**src/rtl/scope_capture_ctrl_if.sv**
```systemverilog
// Purpose : bundles the data, control and status signals of scope_capture_ctrl.
// Latency : n/a (signal bundle only).
// Backpressure: none; SAMPLE is valid every cycle and DISP_ACK is a level.
// Ports (master = capture controller side, slave = ADC/display side):
//   sample, trig_level, trig_fall, mode, arm, disp_ack [, holdoff] -> controller
//   wr_en, wr_addr, wr_data, start_addr, forced, done, state       <- controller
// Optional: holdoff exists only when CAPTURE_HOLDOFF_EN is defined.
// AW must match the AW parameter of the attached scope_capture_ctrl.
interface scope_capture_ctrl_if #(
  parameter int AW = 14
) ();
  logic [11:0]   sample;
  logic [11:0]   trig_level;
  logic          trig_fall;
  logic [1:0]    mode;
  logic          arm;
  logic          disp_ack;
`ifdef CAPTURE_HOLDOFF_EN
  logic [15:0]   holdoff;
`endif
  logic          wr_en;
  logic [AW-1:0] wr_addr;
  logic [11:0]   wr_data;
  logic [AW-1:0] start_addr;
  logic          forced;
  logic          done;
  logic [2:0]    state;

  modport master (
`ifdef CAPTURE_HOLDOFF_EN
    input  holdoff,
`endif
    input  sample, trig_level, trig_fall, mode, arm, disp_ack,
    output wr_en, wr_addr, wr_data, start_addr, forced, done, state
  );

  modport slave (
`ifdef CAPTURE_HOLDOFF_EN
    output holdoff,
`endif
    output sample, trig_level, trig_fall, mode, arm, disp_ack,
    input  wr_en, wr_addr, wr_data, start_addr, forced, done, state
  );
endinterface

```
**src/rtl/scope_capture_ctrl.sv**
```systemverilog
// Purpose : single-channel acquisition sequencer; writes a circular sample buffer
//           and freezes a frame of DEPTH samples around a level/edge trigger.
// Latency : WR_DATA is SAMPLE delayed one cycle; all outputs are registered.
// Backpressure: none on the sample stream; a frozen frame is held until DISP_ACK.
// Ports:
//   cs_i  : sample clock (rising edge)       rst_i : synchronous reset, active-high
//   bus   : scope_capture_ctrl_if.master (inputs SAMPLE/TRIG_*/MODE/ARM/DISP_ACK,
//           outputs WR_EN/WR_ADDR/WR_DATA/START_ADDR/FORCED/DONE/STATE)
// Build option: define CAPTURE_HOLDOFF_EN to add bus.holdoff, which suppresses
//   trigger detection (and the auto timeout count) for HOLDOFF cycles after ARMED
//   is entered. Undefined: detection starts in the first ARMED cycle.
// Parameter constraints: 8 <= DEPTH <= 16383, 1 <= PRE < DEPTH, 2**AW >= DEPTH.
module scope_capture_ctrl #(
  parameter int DEPTH   = 15360,
  parameter int PRE     = 3840,
  parameter int AW      = 14,
  parameter int AUTO_TO = 65535
) (
  input  logic                 cs_i,
  input  logic                 rst_i,
  scope_capture_ctrl_if.master bus
);

  // Writes that follow the trigger write inside one frame.
  localparam int POST_N    = DEPTH - PRE - 1;
  localparam int POST_LAST = (POST_N > 0) ? POST_N - 1 : 0;
  localparam int TW        = $clog2(AUTO_TO + 1);

  typedef enum logic [2:0] {
    S_IDLE  = 3'd0,
    S_FILL  = 3'd1,
    S_ARMED = 3'd2,
    S_POST  = 3'd3,
    S_HOLD  = 3'd4
  } state_t;

  state_t        state_q;
  logic          wr_en_q;
  logic [AW-1:0] wr_addr_q;
  logic [11:0]   wr_data_q;
  logic [11:0]   prev_q;        // WR_DATA of the previous cycle
  logic          prev_vld_q;    // prev_q belongs to the current frame
  logic [AW-1:0] cnt_q;         // FILL / POST write counter
  logic [TW-1:0] to_cnt_q;      // detection-enabled ARMED cycles, saturating
  logic [AW-1:0] trig_start_q;  // frame start captured at the trigger
  logic          trig_forced_q;
  logic [AW-1:0] start_addr_q;
  logic          forced_q;
  logic          done_q;
`ifdef CAPTURE_HOLDOFF_EN
  logic [15:0]   hold_cnt_q;
`endif

  logic          det_en;
  logic          rise_hit;
  logic          fall_hit;
  logic          real_trig;
  logic          auto_trig;
  logic          go_fill;
  logic [AW-1:0] addr_inc;
  logic [AW-1:0] trig_start;

  always_comb begin
`ifdef CAPTURE_HOLDOFF_EN
    det_en = (hold_cnt_q >= bus.holdoff);
`else
    det_en = 1'b1;
`endif
    rise_hit  = prev_vld_q && (prev_q <  bus.trig_level) && (wr_data_q >= bus.trig_level);
    fall_hit  = prev_vld_q && (prev_q >= bus.trig_level) && (wr_data_q <  bus.trig_level);
    real_trig = (state_q == S_ARMED) && det_en && (bus.trig_fall ? fall_hit : rise_hit);
    auto_trig = (state_q == S_ARMED) && det_en && (bus.mode == 2'd0) &&
                (to_cnt_q >= TW'(AUTO_TO));
    go_fill   = (bus.mode == 2'd0) || (bus.mode == 2'd1) || ((bus.mode == 2'd2) && bus.arm);
    addr_inc  = (wr_addr_q == AW'(DEPTH - 1)) ? '0 : wr_addr_q + AW'(1);
    // Oldest sample of the frame is PRE writes before the trigger write.
    // Add DEPTH instead of going negative when the subtraction would wrap.
    if (wr_addr_q >= AW'(PRE)) begin
      trig_start = wr_addr_q - AW'(PRE);
    end else begin
      trig_start = AW'({1'b0, wr_addr_q} + (AW+1)'(DEPTH - PRE));
    end
  end

  always_ff @(posedge cs_i) begin
    if (rst_i) begin
      state_q       <= S_IDLE;
      wr_en_q       <= 1'b0;
      wr_addr_q     <= '0;
      wr_data_q     <= '0;
      prev_q        <= '0;
      prev_vld_q    <= 1'b0;
      cnt_q         <= '0;
      to_cnt_q      <= '0;
      trig_start_q  <= '0;
      trig_forced_q <= 1'b0;
      start_addr_q  <= '0;
      forced_q      <= 1'b0;
      done_q        <= 1'b0;
`ifdef CAPTURE_HOLDOFF_EN
      hold_cnt_q    <= '0;
`endif
    end else begin
      wr_data_q <= bus.sample;
      prev_q    <= wr_data_q;
      if (wr_en_q) begin
        wr_addr_q  <= addr_inc;
        prev_vld_q <= 1'b1;
      end

      case (state_q)
        S_IDLE: begin
          if (go_fill) begin
            state_q    <= S_FILL;
            wr_en_q    <= 1'b1;
            cnt_q      <= '0;
            prev_vld_q <= 1'b0;
          end
        end

        S_FILL: begin
          if (bus.mode == 2'd3) begin
            state_q <= S_IDLE;
            wr_en_q <= 1'b0;
          end else if (cnt_q == AW'(PRE - 1)) begin
            state_q  <= S_ARMED;
            cnt_q    <= '0;
            to_cnt_q <= '0;
`ifdef CAPTURE_HOLDOFF_EN
            hold_cnt_q <= '0;
`endif
          end else begin
            cnt_q <= cnt_q + AW'(1);
          end
        end

        S_ARMED: begin
          if (bus.mode == 2'd3) begin
            state_q <= S_IDLE;
            wr_en_q <= 1'b0;
          end else if (real_trig || auto_trig) begin
            // A genuine crossing outranks a simultaneous timeout.
            trig_forced_q <= !real_trig;
            trig_start_q  <= trig_start;
            cnt_q         <= '0;
            if (POST_N == 0) begin
              state_q      <= S_HOLD;
              wr_en_q      <= 1'b0;
              done_q       <= 1'b1;
              start_addr_q <= trig_start;
              forced_q     <= !real_trig;
            end else begin
              state_q <= S_POST;
            end
          end else begin
`ifdef CAPTURE_HOLDOFF_EN
            if (!det_en) begin
              hold_cnt_q <= hold_cnt_q + 16'd1;
            end else if (to_cnt_q < TW'(AUTO_TO)) begin
              to_cnt_q <= to_cnt_q + TW'(1);
            end
`else
            if (to_cnt_q < TW'(AUTO_TO)) begin
              to_cnt_q <= to_cnt_q + TW'(1);
            end
`endif
          end
        end

        S_POST: begin
          if (bus.mode == 2'd3) begin
            state_q <= S_IDLE;
            wr_en_q <= 1'b0;
          end else if (cnt_q == AW'(POST_LAST)) begin
            state_q      <= S_HOLD;
            wr_en_q      <= 1'b0;
            done_q       <= 1'b1;
            start_addr_q <= trig_start_q;
            forced_q     <= trig_forced_q;
          end else begin
            cnt_q <= cnt_q + AW'(1);
          end
        end

        S_HOLD: begin
          // MODE=3 here is honoured only once the display releases the frame.
          if (bus.disp_ack) begin
            done_q <= 1'b0;
            if (!bus.mode[1]) begin
              state_q    <= S_FILL;
              wr_en_q    <= 1'b1;
              cnt_q      <= '0;
              prev_vld_q <= 1'b0;
            end else begin
              state_q <= S_IDLE;
            end
          end
        end

        default: begin
          state_q <= S_IDLE;
          wr_en_q <= 1'b0;
          done_q  <= 1'b0;
        end
      endcase
    end
  end

  assign bus.wr_en      = wr_en_q;
  assign bus.wr_addr    = wr_addr_q;
  assign bus.wr_data    = wr_data_q;
  assign bus.start_addr = start_addr_q;
  assign bus.forced     = forced_q;
  assign bus.done       = done_q;
  assign bus.state      = state_q;

endmodule

```
**src/flat_wrapper.sv**
```systemverilog
// flat-port wrapper written by rule: the top's interface ports become plain ports
module scope_capture_ctrl_flat 
#(
  parameter int DEPTH   = 15360,
  parameter int PRE     = 3840,
  parameter int AW      = 14,
  parameter int AUTO_TO = 65535
)
  (cs_i, rst_i, bus_sample, bus_trig_level, bus_trig_fall, bus_mode, bus_arm, bus_disp_ack, bus_wr_en, bus_wr_addr, bus_wr_data, bus_start_addr, bus_forced, bus_done, bus_state);
  scope_capture_ctrl_if #(.AW(AW)) bus_i ();
  input  logic cs_i;
  input  logic rst_i;
  input wire logic [$bits(bus_i.sample)-1:0] bus_sample;
  input wire logic [$bits(bus_i.trig_level)-1:0] bus_trig_level;
  input wire logic [$bits(bus_i.trig_fall)-1:0] bus_trig_fall;
  input wire logic [$bits(bus_i.mode)-1:0] bus_mode;
  input wire logic [$bits(bus_i.arm)-1:0] bus_arm;
  input wire logic [$bits(bus_i.disp_ack)-1:0] bus_disp_ack;
  output wire logic [$bits(bus_i.wr_en)-1:0] bus_wr_en;
  output wire logic [$bits(bus_i.wr_addr)-1:0] bus_wr_addr;
  output wire logic [$bits(bus_i.wr_data)-1:0] bus_wr_data;
  output wire logic [$bits(bus_i.start_addr)-1:0] bus_start_addr;
  output wire logic [$bits(bus_i.forced)-1:0] bus_forced;
  output wire logic [$bits(bus_i.done)-1:0] bus_done;
  output wire logic [$bits(bus_i.state)-1:0] bus_state;
  assign bus_i.sample = bus_sample;
  assign bus_i.trig_level = bus_trig_level;
  assign bus_i.trig_fall = bus_trig_fall;
  assign bus_i.mode = bus_mode;
  assign bus_i.arm = bus_arm;
  assign bus_i.disp_ack = bus_disp_ack;
  assign bus_wr_en = bus_i.wr_en;
  assign bus_wr_addr = bus_i.wr_addr;
  assign bus_wr_data = bus_i.wr_data;
  assign bus_start_addr = bus_i.start_addr;
  assign bus_forced = bus_i.forced;
  assign bus_done = bus_i.done;
  assign bus_state = bus_i.state;
  scope_capture_ctrl #(.DEPTH(DEPTH), .PRE(PRE), .AW(AW), .AUTO_TO(AUTO_TO)) u_core (.cs_i(cs_i), .rst_i(rst_i), .bus(bus_i));
endmodule
```
**config.mk**
```make
export PLATFORM = ihp-sg13g2
export DESIGN_NAME = scope_capture_ctrl_flat
export DESIGN_NICKNAME = d
export VERILOG_FILES = /design/src/rtl/scope_capture_ctrl_if.sv /design/src/rtl/scope_capture_ctrl.sv /design/src/flat_wrapper.sv
export SDC_FILE = /design/constraint.sdc
export NUM_CORES = 1
export LEC_CHECK = 0
export BUFFER_PORTS_ARGS = -buffer_cell sg13g2_buf_2
export CORE_MARGIN = 30
export CORE_UTILIZATION = 50
export CTS_BUF_LIST = sg13g2_buf_4 sg13g2_buf_8
export DETAILED_ROUTE_END_ITERATION = 16
export PLACE_DENSITY_LB_ADDON = 0.15
export SYNTH_ARGS = -nofsm -noshare
export SYNTH_HDL_FRONTEND = slang
export SYNTH_SLANG_ARGS = --single-unit
```
**constraint.sdc**
```tcl
create_clock -name cs_i -period 1.96 [get_ports cs_i]
set_input_delay 0.196 -clock cs_i [delete_from_list [all_inputs] [get_ports cs_i]]
set_output_delay 0.196 -clock cs_i [all_outputs]
set_load 0.03 [all_outputs]
```
==> flow_metrics.tcl, run 1 <==
set metrics [dict create \
    fin_util_pct 59.4 \
    place_area_mm2 0.0126 \
    area_growth_syn_to_layout_pct 16.4 \
    yosysWarnings 1 \
    rsz0062_at_grt "yes" \
    first_pass_iters 4 \
    drive_gt1_share_pct 13.6 \
    clk_pin_slew_ns 0.03 \
    netlist_instances 750 \
    rows 39 \
    period_minus_slack_ns 1.86 \
    clock_skew_ns 0.00542 \
    min-delay-start "bus_sample[6]" \
    die_x_um 210 \
    min_path_type "input port to flip-flop" \
    routabilityCongestion 0.531 \
    ir_drop_uv 4230 \
    grt_first_pass_wirelength_um 34100 \
    fmax_ghz 0.538 \
    portBuffers 76 \
    post-route-period-util_pct 94.8 \
    setup-violations-final 0 \
    leakagePower_nw 603 \
    arrival_ns 1.97 \
    n_tap_cell 0 \
    synth-seq-cells 104 \
    fin_nets 986 \
    powerDensity_mw_per_mm2 356 \
    slowest_stage "dfrbpq_1" \
    ios 77 \
    antenna_found_initial 0 \
    grt_start_max_net_pins 17 \
    end_kind "flip-flop" \
    yosysUniqueCellTypes 40 \
    grt_use_total_pct 6.50 \
    ant_nets 0 \
    global_route.overflow_total 0 \
    hold_violations 0 \
    setup_ws_ns 0.101 \
    n_antenna_cell 0 \
    synth_flop_cell "dfrbpq_1" \
    avgSynthCellArea_um2 15.0 \
    fp.dieH_um 210 \
    worst_setup_path_start_kind "flip-flop" \
    worstPathMaxFanout 8 \
    tritoncts "done" \
    worst-setup-path-type "flip-flop to flip-flop" \
    clk_path_buf_depth 2 \
    cp_cell_sequence "nand2b_2 > nand3b_1 > a221oi_1 > a221oi_1 > a21oi_2 > buf_1 > nand4_1 > buf_2 > buf_1 > nand3_1 > mux2_2 > nand3b_1" \
    die_area_mm2 0.0441 \
    seq_area_frac_synth_pct 45.3 \
    final_cell_area_mm2 0.0131 \
    power.internal_mw 3.77 \
    maxCapViolations 0 \
    slew_violations 0 \
    power_frac_comb_pct 10.8 \
    power.switching_uw 883 \
    wl_um 21700 \
    cts_sinks 104 \
    cts-root-buf "buf_8" \
    routed-via-count 5547 \
    path_delay_family "simple AND/OR/NAND/NOR gates" \
    postCtsHoldBufs 0 \
    grt_pass1_vias 5356 \
    relSlewSlack_pct 87.3 \
    core_area_mm2 0.0220 \
    p_clk_share_pct 25.2 \
    sequentialPowerShare_pct 64.0 \
    cts_made_buffers 17 \
    violations "fanout limit" \
    h-tree-depth 4 \
    worstPathRequired_ns 2.07 \
    switching_share_pct 19.0 \
    vias_per_cell 5.77 \
    drv_fanout 1 \
    clk_latency_ns 0.24 \
    path_buf_inv 3 \
    drcViolationCount 0 \
    initial_utilization_pct 51.1 \
    worst_slew_pin_slew_ns 0.319 \
    status "finished, violations left" \
    synth_area_mm2 0.0112 \
    drtIter0Drc 285 \
    cpPeakStageDelay_ns 0.22 \
    place_ws_ns 0.0402 \
    cp-startpoint "u_core.bus.wr_data[6]$_SDFF_PP0_" \
    r2r-start "u_core.bus.wr_data[6]$_SDFF_PP0_" \
    place.detailed.hpwl_um 17500 \
    wl_per_cell_um 22.6 \
]
[routing by layer]
metal,global-route usage [%],wire (µm)
Metal5,0,0
Metal4,0.0588,573
Metal2,16.5,11600
Metal3,10.1,9490
[logic make-up (layout without fill, tap and decap cells)]
kind of cell | after synthesis | in the layout | share of synthesized area, %
AO/OA/AOI/OAI | 169 | 169 | 14.7
other | 1 | 104 | 0.0646
multiplexers | 15 | 15 | 2.62
XOR/XNOR | 20 | 20 | 2.58
AND/OR/NAND/NOR | 345 | 345 | 27.9
flip-flops | 104 | 104 | 45.3
buffers and inverters | 96 | 204 | 6.82
[cells in the final DEF (no fill, tap or decap), drive strengths merged, types with 14 or more instances in the layout]
cell	instances
buf	163
mux2	15
nand3	39
nand4	20
o21ai	42
nor3	24
xnor2	14
nor2b	45
nand3b	15
nand2b	28
nor2	57
nand2	72
tiehi	104
dfrbpq	104
a21oi	101
inv	41
and2	20
[flip-flops by register name (all words and copies together), names as in the netlist]
register	cells
u_core.bus.done	1
u_core.bus.forced	1
u_core.bus.start_addr	14
u_core.bus.state	3
u_core.bus.wr_addr	14
u_core.bus.wr_data	12
u_core.bus.wr_en	1
u_core.cnt_q	14
u_core.prev_q	12
u_core.prev_vld_q	1
u_core.to_cnt_q	16
u_core.trig_forced_q	1
u_core.trig_start_q	14
[repair_timing]
item                       in CTS  in global routing
gates resized for setup         0                  2
setup endpoints to repair       0                 15
setup buffers                   0                  4
[power groups by stage]
| stage | registers, mW | logic, mW | clock network [mW] |
|---|---|---|---|
| after floorplan | 3.01 | 0.361 | 0 |
| after global placement | 3.00 | 0.476 | 0 |
| after detailed placement | 3.01 | 0.489 | 0 |
| after CTS | 2.98 | 0.491 | 1.21 |
| after global routing | 2.98 | 0.559 | 1.28 |
| final | 2.98 | 0.502 | 1.17 |
[stage by stage]
stage                     TNS (ns)  instances  hold WS, ns  total power [mW]
after floorplan                  0        853        0.271              3.37
final                            0        961        0.108              4.65
after CTS                        0        957       0.0922              4.67
after detailed placement         0        932        0.277              3.50
after global placement           0        932        0.274              3.48
after global routing        -0.283        961       0.0773              4.82
[cells in the mapped netlist, types with 10 or more instances]
cell type | instances | area (µm²)
a21o_1 | 11 | 140
a21oi_1 | 98 | 889
a221oi_1 | 10 | 145
and2_1 | 19 | 172
buf_1 | 43 | 312
dfrbpq_1 | 104 | 5090
inv_1 | 33 | 180
mux2_2 | 12 | 240
nand2_1 | 72 | 523
nand2b_1 | 26 | 236
nand3_1 | 39 | 354
nand3b_1 | 15 | 191
nand4_1 | 20 | 218
nor2_1 | 56 | 406
nor2b_1 | 45 | 408
nor3_1 | 20 | 181
o21ai_1 | 42 | 381
xnor2_1 | 14 | 203
[final cells by class]
class | count | area, µm²
Clock buffer | 17 | 401
Clock inverter | 8 | 43.5
Fill cell | 1243 | 8930
Inverter | 33 | 180
Multi-Input combinational cell | 549 | 5370
Sequential cell | 104 | 5090
Tie cell | 104 | 755
Timing Repair Buffer | 146 | 1240
[final timing paths]
check | to | cells after the start | slack, ns
worst max-delay path | u_core.trig_start_q[7]$_SDFFE_PP0P_ | 12 | 0.10
worst min-delay path | u_core.bus.wr_data[6]$_SDFF_PP0_ | 2 | 0.11
worst max register to register | u_core.trig_start_q[7]$_SDFFE_PP0P_ | 12 | 0.10
worst min register to register | u_core.prev_q[0]$_SDFF_PP0_ | 1 | 0.28
Note: power is estimated with default switching activity, not from simulation.
==> run 2: changes to the inputs <==
--- a/config.mk
+++ b/config.mk
@@ -6,10 +6,13 @@
 export NUM_CORES = 1
 export LEC_CHECK = 0
 export BUFFER_PORTS_ARGS = -buffer_cell sg13g2_buf_2
+export CELL_PAD_IN_SITES_DETAIL_PLACEMENT = 0
+export CELL_PAD_IN_SITES_GLOBAL_PLACEMENT = 1
 export CORE_MARGIN = 30
-export CORE_UTILIZATION = 50
+export CORE_UTILIZATION = 48
 export CTS_BUF_LIST = sg13g2_buf_4 sg13g2_buf_8
 export DETAILED_ROUTE_END_ITERATION = 16
+export HOLD_SLACK_MARGIN = 0.08
 export PLACE_DENSITY_LB_ADDON = 0.15
 export SYNTH_ARGS = -nofsm -noshare
 export SYNTH_HDL_FRONTEND = slang
==> run 2 against run 1 <==
The run still ends with fanout limit unresolved; highest routed layer unchanged; register-to-register slack improved by 0.02 ns; cell area down 0.26%; clock power about the same; sequential share of layout area grew 0.10 points; largest cell class unchanged; clock skew about the same; sequential power is essentially flat; clock-buffer cell count stayed put; critical endpoint is now u_core.trig_start_q[2]$_SDFFE_PP0P_; setup slack better by 0.023 ns.
==> flow_metrics.tcl, run 2 (synthesized netlist as in run 1, its figures left out) <==
set metrics [dict create \
    die_area_mm2 0.0454 \
    h-tree-depth 4 \
    ir_drop_uv 6810 \
    r2r-start "u_core.bus.wr_data[6]$_SDFF_PP0_" \
    slew_violations 0 \
    hold_violations 0 \
    worstHoldPathCells 2 \
    fin_nets 983 \
    clk_path_buf_depth 2 \
    maxCapViolations 0 \
    tritoncts "done" \
    leakagePower_nw 673 \
    clk_latency_ns 0.23 \
    status "finished, violations left" \
    grt_start_max_net_pins 17 \
    dr_wl_metal4_um 435 \
    routabilityCongestion 0.521 \
    routed-via-count 5419 \
    core_area_mm2 0.0231 \
    area_growth_syn_to_layout_pct 16.1 \
    wl_metal2_um 11900 \
    period_minus_slack_ns 1.84 \
    ios 77 \
    min-delay-start "bus_sample[2]" \
    final_cell_area_mm2 0.0130 \
    rrSetupSlack_ns 0.12 \
    die_x_um 213 \
    reg2regPathDepth 11 \
    initial_utilization_pct 48.7 \
    relSlewSlack_pct 87.3 \
    rsz0062_at_grt "yes" \
    global_route.overflow_total 0 \
    powerDensity_mw_per_mm2 355 \
    clock_skew_ns 0.00503 \
    power.switching_uw 871 \
    worst_slew_pin_slew_ns 0.318 \
    cp-startpoint "u_core.bus.wr_data[6]$_SDFF_PP0_" \
    cts_sinks 104 \
    grt_pass1_vias 5467 \
    worst_setup_path_start_kind "flip-flop" \
    grt_first_pass_wirelength_um 34600 \
    n_antenna_cell 0 \
    total_power_mw 4.64 \
    arrival_ns 1.95 \
    vias_per_cell 5.66 \
    fin_hold_ws_ns 0.112 \
    ant_nets 0 \
    min_to "u_core.bus.wr_data[2]$_SDFF_PP0_" \
    layout.cells.most_common_list "dfrbpq_1 (104), tiehi (104), a21oi_1 (98), buf_2 (81), nand2_1 (72)" \
    worst-setup-path-type "flip-flop to flip-flop" \
    worstPathRequired_ns 2.08 \
    violations "fanout limit" \
    fmax_ghz 0.545 \
    post-route-period-util_pct 93.7 \
    drcViolationCount 0 \
    portBuffers 76 \
    min_path_type "input port to flip-flop" \
    sequentialPowerShare_pct 64.2 \
    cts-root-buf "buf_8" \
    wl_per_cell_um 22.8 \
    power.internal_mw 3.76 \
    r2r-end "u_core.trig_start_q[2]$_SDFFE_PP0P_" \
    worstPathMaxFanout 8 \
    p_clk_share_pct 25.1 \
    regMostFlops "u_core.to_cnt_q" \
    cts_made_buffers 17 \
    first_pass_iters 4 \
    place_area_mm2 0.0126 \
    fp.dieH_um 213 \
    place.detailed.hpwl_um 17700 \
    wl_um 21900 \
    highest_layer "Metal4" \
    route.metal3.wl_um 9560 \
    largest_reg_flops 16 \
    rows 40 \
    power_frac_comb_pct 10.7 \
    grt_use_total_pct 6.46 \
    clk_pin_slew_ns 0.03 \
    drive_gt1_share_pct 13.4 \
    drtIter0Drc 331 \
    setup-violations-final 0 \
    n_tap_cell 0 \
    antenna_found_initial 0 \
    switching_share_pct 18.8 \
    end_kind "flip-flop" \
    drv_fanout 1 \
]
[run 2: changes by cell type in the layout (fill, tap and decap cells not counted), sizes merged]
cell and change:
buf -3
[run 2: metrics by stage]
step	TNS [ns]	utilization (%)	instances	setup WS, ns
after floorplan	0	-	853	0.329
after global placement	0	54.4	929	0.0879
after detailed placement	0	54.4	929	0.0396
after CTS	0	56.3	954	0.0734
after global routing	-0.0176	56.5	958	-0.0176
final	0	56.5	958	0.124
[run 2: cell type report]
type                       count  area (µm²)
clock buffer                  17         401
inverter                      33         180
clock inverter                 8        43.5
tie                          104         755
multi-input combinational    549        5370
sequential                   104        5090
timing repair buffer         143        1210
fill                        1323       10000
[run 2: worst max-delay path: stages (launching register included)]
cell and delay [ns]:
dfrbpq_1 0.20, nand2b_2 0.14, nand3b_1 0.08, a221oi_1 0.09, a221oi_1 0.25, a21oi_2 0.20
nand4_1 0.09, buf_1 0.18, buf_1 0.18, nand3_1 0.12, mux2_2 0.16, nand2_1 0.04
[run 2: power groups by stage]
stage          sequential (mW)  combinational, mW  clock, mW
2_1_floorplan             3.01              0.361          0
3_3_place_gp              3.00              0.475          0
3_5_place_dp              3.01              0.481          0
4_1_cts                   2.98              0.483       1.21
5_1_grt                   2.98              0.555       1.27
6_report                  2.98              0.495       1.16
[run 2: what timing repair did]
action	4_1_cts	5_1_grt
resized for setup	0	4
endpoints found under the setup margin	0	19
setup buffers	0	4
hold buffers	0	0
[run 2: layer usage]
metal	vias up	global-route usage [%]
Metal1	2938	-
Metal3	93	10.1
Metal5	-	0
Metal2	2388	16.2
Metal4	0	0.116
[run 2: how the worst max path moves through the flow]
stage,slack [ns],cells past startpoint,to
2_1_floorplan,0.33,11,u_core.trig_start_q[12]$_SDFFE_PP0P_
3_3_place_gp,0.09,11,u_core.to_cnt_q[2]$_SDFFE_PP0P_
3_5_place_dp,0.04,11,u_core.to_cnt_q[9]$_SDFFE_PP0P_
4_1_cts,0.07,10,u_core.to_cnt_q[9]$_SDFFE_PP0P_
5_1_grt,-0.02,10,u_core.to_cnt_q[2]$_SDFFE_PP0P_
6_report,0.12,11,u_core.trig_start_q[2]$_SDFFE_PP0P_
==> run 3: changes to the inputs <==
--- a/config.mk
+++ b/config.mk
@@ -5,11 +5,12 @@
 export SDC_FILE = /design/constraint.sdc
 export NUM_CORES = 1
 export LEC_CHECK = 0
+export ABC_AREA = 1
 export BUFFER_PORTS_ARGS = -buffer_cell sg13g2_buf_2
 export CELL_PAD_IN_SITES_DETAIL_PLACEMENT = 0
 export CELL_PAD_IN_SITES_GLOBAL_PLACEMENT = 1
 export CORE_MARGIN = 30
-export CORE_UTILIZATION = 48
+export CORE_UTILIZATION = 46
 export CTS_BUF_LIST = sg13g2_buf_4 sg13g2_buf_8
 export DETAILED_ROUTE_END_ITERATION = 16
 export HOLD_SLACK_MARGIN = 0.08
==> run 3 against run 2 <==
Cell area decreased by 6.3%; critical path type unchanged; clock skew increased by 0.0030 ns; the run still ends with fanout limit unresolved; sequential power increased by 9.7%; critical endpoint is now u_core.cnt_q[1]$_SDFFE_PP0P_; area after synthesis decreased by 14%; clock power about the same; non-clock buffer count increased by 12; via count decreased by 12%; highest routed layer is now Metal5; setup slack got worse by 0.12 ns; sequential cell count unchanged; total power increased by 19%; fmax decreased by 6.3%.
==> flow_metrics.tcl, run 3 <==
set metrics [dict create \
    status "finished, violations left" \
    violations "fanout limit" \
    clk_pin_slew_ns 0.03 \
    antenna_found_initial 0 \
    p_clk_share_pct 21.2 \
    fp.dieH_um 205 \
    global_route.overflow_total 0 \
    place_ws_ns -0.0288 \
    seq_area_mm2 0.00510 \
    reg2regPathDepth 19 \
    fmax_ghz 0.510 \
    synth.largest_area_cell "dfrbpq_1" \
    routed-via-count 4759 \
    first_pass_iters 4 \
    synth_flop_cell "dfrbpq_1" \
    final_common_cell "inv_1" \
    layout.cells.most_common_list "inv_1 (105), tiehi (104), dfrbpq_1 (102), nor2_1 (82), buf_2 (81)" \
    worst_setup_path_start_kind "flip-flop" \
    maxCapViolations 0 \
    fin_hold_ws_ns 0.113 \
    avgSynthCellArea_um2 14.4 \
    final_cell_area_mm2 0.0122 \
    tritoncts "done" \
    post-route-period-util_pct 100 \
    die_area_mm2 0.0420 \
    hold_violations 0 \
    r2r-start "u_core.to_cnt_q[2]$_SDFFE_PP0P_" \
    netlist_instances 670 \
    h-tree-depth 4 \
    portBuffers 76 \
    n_antenna_cell 0 \
    cp-startpoint "u_core.to_cnt_q[2]$_SDFFE_PP0P_" \
    n_tap_cell 0 \
    min_path_type "input port to flip-flop" \
    nFillCells 1183 \
    cts-root-buf "buf_8" \
    cts_sinks 104 \
    area_growth_syn_to_layout_pct 26.3 \
    grt_start_max_net_pins 17 \
    clock_skew_ns 0.00801 \
    synth_area_leaders "dfrbpq_1 (53%), a21oi_1 (7.5%), nor2_1 (6.5%)" \
    worstPathMaxFanout 7 \
    netlist.area_leader.share_pct 52.6 \
    setup_ws_ns 0.000387 \
    slew_violations 0 \
    sequentialPowerShare_pct 59.2 \
    wl_um 18700 \
    power.switching_mw 1.25 \
    clk_path_buf_depth 2 \
    r2r-end "u_core.cnt_q[1]$_SDFFE_PP0P_" \
    grt_pass1_vias 4701 \
    place_area_mm2 0.0114 \
    wl_per_cell_um 20.3 \
    synth-seq-cells 104 \
    rrSetupSlack_ns 0.0004 \
    worstPathRequired_ns 2.08 \
    powerDensity_mw_per_mm2 452 \
    ios 77 \
    rows 38 \
    yosysWarnings 1 \
    rsz0062_at_grt "yes" \
    core_area_mm2 0.0208 \
    power_frac_comb_pct 19.6 \
    critPathCapture "u_core.cnt_q[1]$_SDFFE_PP0P_" \
    setup-violations-final 0 \
    leakagePower_nw 580 \
    ir_drop_uv 10000 \
    routabilityCongestion 0.539 \
    grt_first_pass_wirelength_um 29400 \
    setup-tns-final_ns 0 \
    switching_share_pct 22.7 \
    end_kind "flip-flop" \
    fin_util_pct 58.9 \
    drive_gt1_share_pct 16.8 \
    grt_use_total_pct 5.99 \
    synth_area_mm2 0.00968 \
    worst-setup-path-type "flip-flop to flip-flop" \
    place.detailed.hpwl_um 15000 \
    power.internal_mw 4.27 \
    vias_per_cell 5.16 \
    cts_made_buffers 17 \
    regMostFlops "u_core.to_cnt_q" \
    clk_latency_ns 0.24 \
    drv_fanout 1 \
    period_minus_slack_ns 1.96 \
    worst_slew_pin_slew_ns 0.341 \
    dp.cells 878 \
    ant_nets 0 \
    seq_area_frac_synth_pct 52.6 \
    drcViolationCount 0 \
    yosysUniqueCellTypes 29 \
    multi_input_area_mm2 0.00385 \
    die_x_um 205 \
    yosysMostFrequentCell "dfrbpq_1" \
    fin_nets 947 \
    synth_common_cells "dfrbpq_1 (104), inv_1 (103), nor2_1 (87)" \
    drtIter0Drc 248 \
    final_cells 922 \
    largest_reg_flops 16 \
    total_power_mw 5.52 \
    initial_utilization_pct 46.6 \
    relSlewSlack_pct 86.4 \
    arrival_ns 2.08 \
]
run 3: cell count changes after synthesis, moves of 10 or more:
cell	previous run	this run
inv_1	33	103
nor2_1	56	87
nand2b_1	26	5
buf_1	43	24
nand4_1	20	1
a21oi_1	98	80
and2_1	19	1
nor2b_1	45	27
o21ai_1	42	60
nor3_1	20	35
nand3_1	39	26
mux2_2	12	0
nand3b_1	15	3
a21o_1	11	1
run 3: final cells by class:
type	count	share of cell area, %
Sequential cell	104	41.7
Multi-Input combinational cell	430	31.5
Timing Repair Buffer	155	12.2
Tie cell	104	6.17
Inverter	104	4.82
Clock buffer	17	3.28
Clock inverter	8	0.356
run 3: power groups by stage:
stage	registers (mW)	clock network [mW]	logic [mW]
after detailed placement	3.30	0	0.956
after floorplan	3.31	0	0.609
after CTS	3.27	1.20	0.972
after global routing	3.29	1.27	1.20
after global placement	3.30	0	0.937
final	3.27	1.17	1.08
run 3: critical path, cell delays in order, from the launching register on:
cell,delay (ns)
dfrbpq_2,0.19
nand3_1,0.11
nor2_2,0.09
nand2_2,0.06
nor2_2,0.08
nand2_2,0.06
nor2_2,0.08
nand2_2,0.07
nor2_2,0.07
nand3_1,0.13
nor2b_2,0.09
nand2_2,0.06
nor2_2,0.06
nand3_1,0.08
nand3_1,0.07
nand2_2,0.13
buf_1,0.10
o21ai_1,0.09
buf_4,0.15
nor3_1,0.05
run 3: worst min-delay path by stage:
stage                                                     from                                endpoint  slack (ns)  cells past startpoint
after CTS                                        bus_sample[9]        u_core.bus.wr_data[9]$_SDFF_PP0_         0.1                      2
after detailed placement  u_core.trig_start_q[10]$_SDFFE_PP0P_  u_core.bus.start_addr[10]$_SDFFE_PP0P_        0.28                      2
after global routing                             bus_sample[9]        u_core.bus.wr_data[9]$_SDFF_PP0_        0.09                      2
after global placement        u_core.to_cnt_q[11]$_SDFFE_PP0P_        u_core.to_cnt_q[11]$_SDFFE_PP0P_        0.28                      2
after floorplan              u_core.trig_forced_q$_SDFFE_PP0P_          u_core.bus.forced$_SDFFE_PP0P_        0.27                      2
final                                            bus_sample[9]        u_core.bus.wr_data[9]$_SDFF_PP0_        0.11                      2
run 3: cell families after synthesis:
kind of cell              after synthesis  share of synthesized area (%)
and+or+nand+nor                       275                           23.5
xor gates and xnor gates                8                           1.20
buffers and inverters                 135                           8.57
other                                   1                         0.0750
DFF                                   104                           52.6
AOI/OAI and AO/OA                     147                           14.0
run 3: what timing repair did:
action | 4_1_cts | 5_1_grt
gates resized for setup | 4 | 40
pin swaps | 1 | 15
hold buffers | 0 | 0
setup endpoints to repair | 14 | 47
setup buffers | 11 | 12
run 3: routing by layer:
| layer | GRT usage (%) | wire length [µm] |
|---|---|---|
| Metal2 | 15.3 | 10700 |
| Metal3 | 9.29 | 7790 |
| Metal4 | 0 | 268 |
| Metal5 | 0 | 7 |
